--- src/rtl/regfile_operand_fetch.sv ---
// Operand-fetch front end for a 16x32 register file with one write port and two read ports.
// Writebacks pass straight through; reads are issued only on write-free cycles, and the operands come back over valid/ready.
module regfile_operand_fetch #(
    parameter int ADDR_WIDTH = 4,
    parameter int DATA_WIDTH = 32
) (
    input  logic                  clk,
    input  logic                  reset,
    input  logic                  req_valid,
    output logic                  req_ready,
    input  logic [ADDR_WIDTH-1:0] req_addr_a,
    input  logic [ADDR_WIDTH-1:0] req_addr_b,
    output logic                  resp_valid,
    input  logic                  resp_ready,
    output logic [DATA_WIDTH-1:0] resp_data_a,
    output logic [DATA_WIDTH-1:0] resp_data_b,
    input  logic                  wb_valid,
    input  logic [ADDR_WIDTH-1:0] wb_addr,
    input  logic [DATA_WIDTH-1:0] wb_data,
    output logic                  rf_write,
    output logic [ADDR_WIDTH-1:0] rf_write_addr,
    output logic [DATA_WIDTH-1:0] rf_write_data,
    output logic [ADDR_WIDTH-1:0] rf_read_addr_a,
    output logic [ADDR_WIDTH-1:0] rf_read_addr_b,
    input  logic [DATA_WIDTH-1:0] rf_read_data_a,
    input  logic [DATA_WIDTH-1:0] rf_read_data_b
);

    typedef enum logic [1:0] {
        IDLE  = 2'd0,
        FETCH = 2'd1,
        RESP  = 2'd2
    } state_t;

    state_t                r_state;
    state_t                w_state_next;
    logic                  w_req_ready;
    logic                  w_accept;
    logic [DATA_WIDTH-1:0] r_data_a;
    logic [DATA_WIDTH-1:0] r_data_b;

    assign rf_write       = wb_valid;
    assign rf_write_addr  = wb_addr;
    assign rf_write_data  = wb_data;
    assign rf_read_addr_a = req_addr_a;
    assign rf_read_addr_b = req_addr_b;

    // The file ignores reads on write cycles, so any writeback blocks issue.
    assign w_req_ready = !wb_valid &&
                         ((r_state == IDLE) || ((r_state == RESP) && resp_ready));
    assign w_accept    = req_valid && w_req_ready;

    assign req_ready   = w_req_ready;
    assign resp_valid  = reset && (r_state == RESP);
    assign resp_data_a = r_data_a;
    assign resp_data_b = r_data_b;

    always_comb begin
        w_state_next = r_state;
        case (r_state)
            IDLE: begin
                if (w_accept) begin
                    w_state_next = FETCH;
                end
            end
            FETCH: begin
                w_state_next = RESP;
            end
            RESP: begin
                if (resp_ready) begin
                    w_state_next = w_accept ? FETCH : IDLE;
                end
            end
            default: begin
                w_state_next = IDLE;
            end
        endcase
    end

    always_ff @(posedge clk) begin
        if (!reset) begin
            r_state <= IDLE;
        end else begin
            r_state <= w_state_next;
        end
    end

    // Read data from the file is valid only during FETCH; hold it until the handshake.
    always_ff @(posedge clk) begin
        if (!reset) begin
            r_data_a <= '0;
            r_data_b <= '0;
        end else if (r_state == FETCH) begin
            r_data_a <= rf_read_data_a;
            r_data_b <= rf_read_data_b;
        end
    end

endmodule

--- config.mk ---
export PLATFORM = ihp-sg13g2
export DESIGN_NAME = regfile_operand_fetch
export DESIGN_NICKNAME = d
export VERILOG_FILES = /design/src/rtl/regfile_operand_fetch.sv
export SDC_FILE = /design/constraint.sdc
export NUM_CORES = 1
export LEC_CHECK = 0
export BUFFER_PORTS_ARGS = -buffer_cell sg13g2_buf_2
export CAP_MARGIN = 20
export CORE_MARGIN = 30
export CORE_UTILIZATION = 35
export CTS_BUF_LIST = sg13g2_buf_2
export DETAILED_ROUTE_END_ITERATION = 10
export GPL_TIMING_DRIVEN = 0
export HOLD_SLACK_MARGIN = 0.06
export PLACE_DENSITY = 0.75
export SLEW_MARGIN = 0
export SYNTH_ARGS = -nofsm -noshare
export SYNTH_HDL_FRONTEND = slang
export SYNTH_SLANG_ARGS = --single-unit
export TNS_END_PERCENT = 1
--- constraint.sdc ---
create_clock -name clk -period 2.5 [get_ports clk]
set_input_delay 0.125 -clock clk [delete_from_list [all_inputs] [get_ports clk]]
set_output_delay 0.125 -clock clk [all_outputs]
set_load 0.05 [all_outputs]
==> results.json, run 1 <==
{
  "drive_above_1_share_pct": 30.6,
  "final_cells": 699,
  "io_buffer_count": 178,
  "fp.dieH_um": 196,
  "grt_pass1_vias": 3405,
  "synth.cell_area_um2": 6460,
  "max_cap_viol_count": 0,
  "drv_fanout": 1,
  "cellLeakagePower_nw": 578,
  "grt_pass1_wl_um": 28500,
  "synth_comb_area_leader": "simple AND/OR/NAND/NOR gates",
  "startpoint_type": "flop",
  "min_period_over_period_pct": 63.7,
  "grt_use_metal4_pct": 0.205,
  "critPathKind": "flop to flop",
  "fmax_mhz": 628,
  "irDropWorstVdd_v": 0.00191,
  "grtUsagemetal2_pct": 17.2,
  "yosys-mux-area-fraction_pct": 18.0,
  "globalplace.congestion": 0.628,
  "path_max_fanout": 8,
  "seq_area_frac_synth_pct": 50.0,
  "slew_headroom_pct": 81.6,
  "use_metal3_pct": 10.9,
  "synth-main-ff-cell": "dfrbpq_1",
  "grt_usage_pct": 6.90,
  "place_ws_ns": 0.921,
  "cts_buffers": 17,
  "busiest_layer": "Metal2",
  "skew_ns": 0.0123,
  "synthDistinctLibCells": 19,
  "status": "finished with violations",
  "netlist_instances": 337,
  "synth_seq_cells": 66,
  "period_minus_slack_ns": 1.59,
  "critical_path_required_ns": 2.70,
  "wl_per_cell_um": 28.6,
  "fp.dieW_um": 196,
  "cp-end-kind": "flop",
  "h-tree-depth": 4,
  "postRouteAntennaNets": 0,
  "drt_iter0_markers": 100,
  "clkLatencyLatePin_ns": 0.32,
  "area.growth.synth_to_final_pct": 55.1,
  "cts.sinks": 66,
  "rows": 35,
  "arrival_ns": 1.79,
  "die_area_um2": 38400,
  "initial_utilization_pct": 36.1,
  "grt_max_degree": 17,
  "multi_input_area_um2": 2420,
  "dp.cells": 601,
  "io_pins": 224,
  "min-delay-path-class": "input pin to flop",
  "hold_viol_final": 0,
  "worst_slew_pin_slew_ns": 0.461,
  "rsz0062_at_grt": "false",
  "core_region_area_um2": 17900,
  "drc_errors": 0,
  "ctsRootBufferMaster": "buf_2",
  "synth_compound_area_share_pct": 0.140,
  "ys_warn_count": 1,
  "nNetsFinal": 800,
  "hpwl_um": 16400,
  "yosys.area_share.xor_xnor_pct": 0,
  "routed_wl_um": 20000,
  "regArea_um2": 3230,
  "layout_common_cells": "202 x buf_2, 128 x and2_1, 70 x buf_1",
  "worst_slack_ns": 0.907,
  "n_fill_cell": 948,
  "antenna_found_initial": 0,
  "clk_path_buf_depth": 2,
  "grt-ovfl-total": 0,
  "cts_tree": "done",
  "tns_ns": 0,
  "n_antenna_cell": 0,
  "power.density_nw_per_um2": 232,
  "violations": "fanout limit",
  "slew_violations": 0,
  "syn_area_per_cell_um2": 19.2,
  "setup_viol": 0,
  "cts.clk_slew.worst_paths_ns": 0.07,
  "yosys.area_share.simple_pct": 19.3,
  "nWellTaps": 0,
  "viasPerCell": 4.41,
  "final_common_cell": "buf_2",
  "first_pass_iters": 4,
  "vias": 3084
}
[synthesized netlist by cell type, types with 2 or more instances]
library cell,instances,area share (%)
buf_8,4,1.5
nand2b_1,2,0.28
and2_1,128,18
buf_2,7,0.98
mux2_1,64,18
buf_16,6,4.2
dfrbpq_1,66,50
buf_1,49,5.5
[registers in the layout, summed over array words and instances, names as in the netlist]
signal and flops:
r_state 2, resp_data_b 32, resp_data_a 32
[path summary, 6_finish.rpt]
kind | from | to | slack, ns | depth (start not counted)
hold / removal | reset | resp_data_b[3]$_SDFFE_PN0P_ | 0.16 | 4
setup reg to reg | r_state[0]$_SDFFE_PN0P_ | resp_data_b[29]$_SDFFE_PN0P_ | 0.91 | 6
setup / recovery | r_state[0]$_SDFFE_PN0P_ | resp_data_b[29]$_SDFFE_PN0P_ | 0.91 | 6
hold reg to reg | r_state[0]$_SDFFE_PN0P_ | r_state[1]$_SDFFE_PN0P_ | 0.37 | 2
[timing repair]
item,in CTS,in global routing
resized for setup,0,0
setup buffers,0,0
hold endpoints to repair,65,1
hold buffers,66,1
[layout make-up]
| class | instances | share of cell area [%] |
|---|---|---|
| multi-input combinational | 202 | 24.1 |
| clock buffer | 17 | 1.54 |
| clock inverter | 14 | 0.760 |
| buffer | 67 | 7.98 |
| sequential | 66 | 32.2 |
| timing repair buffer | 266 | 28.5 |
| inverter | 1 | 0.0543 |
| tie | 66 | 4.78 |
[worst max-delay path, stage by stage, from the launching register on]
cell	delay, ns
dfrbpq_1	0.23
nor2b_2	0.14
buf_8	0.10
buf_1	0.37
buf_16	0.18
buf_1	0.22
mux2_1	0.22
[power by group]
part	switching [W]	internal [W]	total, W
logic	0.000226	0.000211	0.000437
registers	0.0000113	0.00146	0.00147
clock network	0.000263	0.000149	0.000413
total	0.000500	0.00182	0.00232
[routing by layer]
layer | up-vias | wire length [um]
Metal1 | 1726 | -
Metal2 | 1324 | 11200
Metal3 | 34 | 8640
Metal4 | 0 | 215
Metal5 | - | 0
[kinds of logic (layout without fill, tap and decap cells)]
group	after synthesis	in the layout
compound gates	1	1
buf+inv	68	365
flops	66	66
mux	64	64
other cells	1	66
simple gates	137	137
[stage by stage]
| step | power, W | util, % | cell area, um2 | hold slack, ns |
|---|---|---|---|---|
| after floorplan | 0.00175 | - | 6940 | 0.186 |
| after global placement | 0.00186 | 47.8 | 8550 | 0.267 |
| after detailed placement | 0.00187 | 48.6 | 8700 | 0.272 |
| after global routing | 0.00242 | 56.0 | 10000 | 0.114 |
| after CTS | 0.00235 | 55.9 | 10000 | 0.0718 |
| final | 0.00232 | 56.0 | 10000 | 0.158 |
Power figures use the tool's default switching activity.
==> run 2: changes to the inputs <==
==> constraint.sdc (replaced) <==
create_clock -name clk -period 1.6 [get_ports clk]
set_input_delay 0.08 -clock clk [delete_from_list [all_inputs] [get_ports clk]]
set_output_delay 0.08 -clock clk [all_outputs]
set_load 0.05 [all_outputs]
==> run 2 against run 1 <==
  * The run still ends with fanout limit unresolved
  * Via count decreased by 0.49%
  * Critical endpoint unchanged
  * Combinational power increased by 56%
  * Clock power increased by 56%
  * Highest routed layer unchanged
==> results.json, run 2 (same netlist as run 1, synthesis figures left out) <==
{
  "cts_tree": "done",
  "clkLatencyLatePin_ns": 0.32,
  "cts.sinks": 66,
  "path_max_fanout": 8,
  "worst_path_max_delay_cell": "dfrbpq_1",
  "grt_max_degree": 17,
  "layout_common_cells": "203 x buf_2, 128 x and2_1, 69 x buf_1",
  "grt_pass1_wl_um": 28500,
  "critPathBufInv": 4,
  "nNetsFinal": 800,
  "status": "finished with violations",
  "vias": 3069,
  "critPathKind": "flop to flop",
  "hold_viol_final": 0,
  "arrival_ns": 1.59,
  "setup_viol": 0,
  "cpLargestDelayFamily": "buffers and inverters",
  "critPathMaxStageDelay_ns": 0.23,
  "swShare_pct": 21.5,
  "fp.dieH_um": 196,
  "antenna_found_initial": 0,
  "final_common_cell": "buf_2",
  "rows": 35,
  "die_area_um2": 38400,
  "critPathLaunch": "r_state[0]$_SDFFE_PN0P_",
  "max_cap_viol_count": 0,
  "drt_iter0_markers": 111,
  "min-delay-path-class": "input pin to flop",
  "first_pass_iters": 4,
  "cellLeakagePower_nw": 578,
  "cp-end-kind": "flop",
  "final_core_util_pct": 56.0,
  "min_period_over_period_pct": 87.4,
  "switchingPower_w": 0.000781,
  "worst_slew_pin_slew_ns": 0.248,
  "clk_path_buf_depth": 2,
  "io_buffer_count": 178,
  "grt-ovfl-total": 0,
  "area.growth.synth_to_final_pct": 55.2,
  "regToRegStartpoint": "r_state[0]$_SDFFE_PN0P_",
  "hpwl_um": 16400,
  "comb_power_share_pct": 18.8,
  "tns_ns": 0,
  "power.density_nw_per_um2": 361,
  "drc_errors": 0,
  "skew_ns": 0.0107,
  "final_cell_area_um2": 10000,
  "globalplace.congestion": 0.628,
  "drive_above_1_share_pct": 30.8,
  "h-tree-depth": 4,
  "postRouteAntennaNets": 0,
  "core_region_area_um2": 17900,
  "critical_path_required_ns": 1.80,
  "nWellTaps": 0,
  "n_antenna_cell": 0,
  "grt_usage_pct": 6.91,
  "final_cells": 699,
  "irDropWorstVdd_v": 0.00299,
  "crit_chain": "nor2b_2 > buf_8 > buf_2 > buf_16 > buf_1 > mux2_1",
  "violations": "fanout limit",
  "hold_start": "reset",
  "p_seq_share_pct": 63.4,
  "rsz0062_at_grt": "false",
  "cts_buffers": 17,
  "wl_per_cell_um": 28.6,
  "cts.clk_slew.worst_paths_ns": 0.07,
  "ctsRootBufferMaster": "buf_2",
  "startpoint_type": "flop",
  "viasPerCell": 4.39,
  "slew_headroom_pct": 90.1,
  "p_clk_share_pct": 17.8,
  "routed_wl_um": 20000,
  "dpl-instance-area_um2": 8700,
  "slew_violations": 0,
  "io_pins": 224,
  "n_fill_cell": 950,
  "dp.cells": 601,
  "intPower_w": 0.00284,
  "fp.dieW_um": 196,
  "initial_utilization_pct": 36.1,
  "grt_pass1_vias": 3409,
  "cts_setup_buffers": 0,
  "drv_fanout": 1,
  "period_minus_slack_ns": 1.40,
  "fmax_mhz": 715
}
run 2: metal layers:
layer / up-vias / GRT usage [%] / routed length (um)
Metal4: 0 / 0.205 / 251
Metal3: 32 / 10.9 / 8620
Metal2: 1312 / 17.2 / 11100
Metal1: 1725 / - / -
Metal5: - / 0 / 0
run 2: repair_timing:
item                       in CTS  in global routing
hold endpoints to repair       66                  0
hold buffers                   67                  0
gates resized for setup         1                  0
setup endpoints to repair      23                  0
run 2: power by group through the flow:
stage                     sequential, W  combinational, W  clock [W]
after floorplan                 0.00242          0.000307          0
after global placement          0.00234          0.000565          0
after detailed placement        0.00234          0.000583          0
after CTS                       0.00230          0.000686   0.000688
after global routing            0.00230          0.000726   0.000751
final                           0.00230          0.000682   0.000644
run 2: path summary, 6_finish.rpt:
path / endpoint / slack, ns / depth (start not counted)
setup / recovery: resp_data_b[29]$_SDFFE_PN0P_ / 0.20 / 6
setup reg to reg: resp_data_b[29]$_SDFFE_PN0P_ / 0.20 / 6
hold reg to reg: r_state[1]$_SDFFE_PN0P_ / 0.36 / 2
hold / removal: resp_data_b[3]$_SDFFE_PN0P_ / 0.11 / 4
run 2: worst reg2reg max path, stage by stage, from the launching register on:
cell and delay (ns):
dfrbpq_1 0.23, nor2b_2 0.14, buf_8 0.10, buf_2 0.23, buf_16 0.14, buf_1 0.21, mux2_1 0.22
run 2: stage by stage:
step	hold slack (ns)	total power [W]	setup WS (ns)
after floorplan	0.141	0.00273	0.758
after global placement	0.222	0.00290	0.738
after detailed placement	0.227	0.00292	0.0213
after CTS	0.0917	0.00367	0.170
after global routing	0.0692	0.00377	0.101
final	0.114	0.00363	0.201
run 2: cell type report:
class | instances | area (um2) | share of cell area (%)
Buffer | 67 | 800 | 7.98
Clock buffer | 17 | 154 | 1.54
Sequential cell | 66 | 3230 | 32.2
Timing Repair Buffer | 266 | 2860 | 28.5
Inverter | 1 | 5.44 | 0.0543
Clock inverter | 14 | 76.2 | 0.760
Multi-Input combinational cell | 202 | 2420 | 24.1
Tie cell | 66 | 479 | 4.78
==> run 3: changes to the inputs <==
--- a/config.mk
+++ b/config.mk
@@ -8,12 +8,12 @@
 export BUFFER_PORTS_ARGS = -buffer_cell sg13g2_buf_2
 export CAP_MARGIN = 20
 export CORE_MARGIN = 30
-export CORE_UTILIZATION = 35
+export CORE_UTILIZATION = 47
 export CTS_BUF_LIST = sg13g2_buf_2
 export DETAILED_ROUTE_END_ITERATION = 10
 export GPL_TIMING_DRIVEN = 0
 export HOLD_SLACK_MARGIN = 0.06
-export PLACE_DENSITY = 0.75
+export PLACE_DENSITY = 0.93
 export SLEW_MARGIN = 0
 export SYNTH_ARGS = -nofsm -noshare
 export SYNTH_HDL_FRONTEND = slang
==> constraint.sdc (replaced) <==
create_clock -name clk -period 1.5 [get_ports clk]
set_input_delay 0.075 -clock clk [delete_from_list [all_inputs] [get_ports clk]]
set_output_delay 0.075 -clock clk [all_outputs]
set_load 0.05 [all_outputs]
==> run 3 against run 2 <==
  * The run still ends with fanout limit unresolved
  * First-iteration DRC count is 92% higher
  * Die area is 18% lower
  * Fmax is 3.1% higher
  * Largest cell class unchanged
  * Critical path depth stayed put
  * Utilization is 20 points higher
  * Sequential power is 7% higher
  * Clock power is 7.8% higher
  * Global-route usage is 2.3 points higher
  * Non-clock buffer count is 1 higher
  * Combinational power is 8.7% higher
  * Register-to-register slack worse by 0.06 ns
  * Critical endpoint is now resp_data_b[23]$_SDFFE_PN0P_
  * Highest routed layer unchanged
  * Via count is 10% higher
==> results.json, run 3 (same netlist as run 1, synthesis figures left out) <==
{
  "status": "finished with violations",
  "violations": "fanout limit",
  "routed_wl_um": 21800,
  "r2r_cells": 6,
  "cp-end-kind": "flop",
  "grt_max_degree": 17,
  "max_cap_viol_count": 0,
  "regToRegStartpoint": "r_state[0]$_SDFFE_PN0P_",
  "finalPower_w": 0.00389,
  "grt-ovfl-total": 0,
  "nNetsFinal": 801,
  "drv_fanout": 1,
  "critPathMaxStageDelay_ns": 0.23,
  "drive_above_1_share_pct": 30.7,
  "h-tree-depth": 4,
  "layout_common_cells": "203 x buf_2, 128 x and2_1, 69 x buf_1",
  "dpl-instance-area_um2": 8700,
  "min_period_over_period_pct": 90.5,
  "irDropWorstVdd_v": 0.00829,
  "core_region_area_um2": 13200,
  "drt_iter0_markers": 213,
  "initial_utilization_pct": 48.9,
  "wl_metal2_um": 13300,
  "r2r_slack_ns": 0.14,
  "critPathBufInv": 4,
  "tns_ns": 0,
  "holdPathEnd": "resp_data_b[7]$_SDFFE_PN0P_",
  "nWellTaps": 0,
  "n_antenna_cell": 0,
  "postRouteAntennaNets": 0,
  "period_minus_slack_ns": 1.36,
  "grt_pass1_wl_um": 30100,
  "hpwl_um": 16400,
  "drc_errors": 0,
  "hold_start": "reset",
  "intPower_w": 0.00303,
  "critical_path_required_ns": 1.72,
  "highest_layer": "Metal4",
  "cellLeakagePower_nw": 293,
  "power.density_nw_per_um2": 387,
  "io_pins": 224,
  "ctsRootBufferMaster": "buf_2",
  "rows": 30,
  "arrival_ns": 1.57,
  "whs_path_depth": 5,
  "viasPerCell": 4.84,
  "antenna_found_initial": 0,
  "fp.dieH_um": 177,
  "startpoint_type": "flop",
  "cpLargestDelayFamily": "buffers and inverters",
  "final_common_cell": "buf_2",
  "cts_setup_buffers": 0,
  "globalplace.congestion": 0.592,
  "comb_power_share_pct": 19.1,
  "metal3_length_um": 7690,
  "cts.sinks": 66,
  "whs_ns": 0.150,
  "grt_pass1_vias": 3436,
  "worst_slew_pin_slew_ns": 0.241,
  "wl_metal4_um": 850,
  "io_buffer_count": 178,
  "cts_buffers": 17,
  "cts_tree": "done",
  "crit_chain": "nor2b_2 > buf_8 > buf_2 > buf_16 > buf_1 > mux2_1",
  "min-delay-path-class": "input pin to flop",
  "die_area_um2": 31400,
  "wl_per_cell_um": 31.2,
  "vias": 3389,
  "path_max_fanout": 8,
  "critPathLaunch": "r_state[0]$_SDFFE_PN0P_",
  "slew_violations": 0,
  "switchingPower_w": 0.000855,
  "skew_ns": 0.0104,
  "setup_viol": 0,
  "rsz0062_at_grt": "false",
  "area.growth.synth_to_final_pct": 55.4,
  "fmax_mhz": 737,
  "cts.clk_slew.worst_paths_ns": 0.06,
  "worst_path_max_delay_cell": "dfrbpq_1",
  "slew_headroom_pct": 90.4,
  "first_pass_iters": 5,
  "hold_viol_final": 0,
  "grt_usage_pct": 9.17,
  "p_clk_share_pct": 17.8,
  "swShare_pct": 22.0,
  "clkLatencyLatePin_ns": 0.34,
  "clk_path_buf_depth": 2,
  "fp.dieW_um": 177,
  "p_seq_share_pct": 63.1,
  "final_cell_area_um2": 10000,
  "rr_endpoint": "resp_data_b[23]$_SDFFE_PN0P_",
  "critPathKind": "flop to flop"
}
## run 3: changes by cell type in the layout (fill, tap and decap cells not counted), sizes merged
cell / change
dlygate4sd3: +1
## run 3: timing repair
action                                  4_1_cts  5_1_grt
hold buffers                                 67        1
hold endpoints to repair                     66        6
endpoints found under the setup margin       32        0
resized for setup                             1        0
## run 3: worst max path at each step
stage               slack (ns)                            to  depth (start not counted)
finish                    0.14  resp_data_b[23]$_SDFFE_PN0P_                          6
floorplan                 0.66                     req_ready                          2
detailed placement       -0.04  resp_data_a[15]$_SDFFE_PN0P_                          6
global placement          0.64   resp_data_b[6]$_SDFFE_PN0P_                          4
CTS                       0.13  resp_data_b[31]$_SDFFE_PN0P_                          6
global route              0.08  resp_data_a[25]$_SDFFE_PN0P_                          6
## run 3: power by group through the flow
stage               Clock [W]  Sequential [W]  Combinational (W)
floorplan                   0         0.00258           0.000328
global placement            0         0.00249           0.000596
detailed placement          0         0.00250           0.000620
CTS                  0.000705         0.00245           0.000729
global route         0.000788         0.00245           0.000780
finish               0.000694         0.00245           0.000741
## run 3: area by class of cell
cell class,instances,area [um2]
inverters,1,5.44
clock inverters,14,76.2
tie cells,66,479
flip-flops and latches,66,3230
fillers,545,3180
plain buffers,67,800
multi-input cells,202,2420
clock buffers,17,154
repair buffers,267,2880
## run 3: worst min-delay path, stage by stage
cell,delay [ns]
buf_8,0.06
buf_8,0.07
buf_2,0.08
and2_1,0.07
mux2_1,0.10
## run 3: metrics by stage
step,instances,worst slack (ns),utilization [%]
4_1_cts,699,0.132,75.8
2_1_floorplan,402,0.663,-
3_3_place_gp,580,0.644,64.7
3_5_place_dp,601,-0.0366,65.8
5_1_grt,700,0.0785,76.0
6_report,700,0.143,76.0
## run 3: layer usage
| layer | vias to the layer above | global-route usage (%) |
|---|---|---|
| Metal4 | 0 | 0.368 |
| Metal3 | 103 | 11.5 |
| Metal5 | - | 0 |
| Metal2 | 1556 | 26.5 |
| Metal1 | 1730 | - |
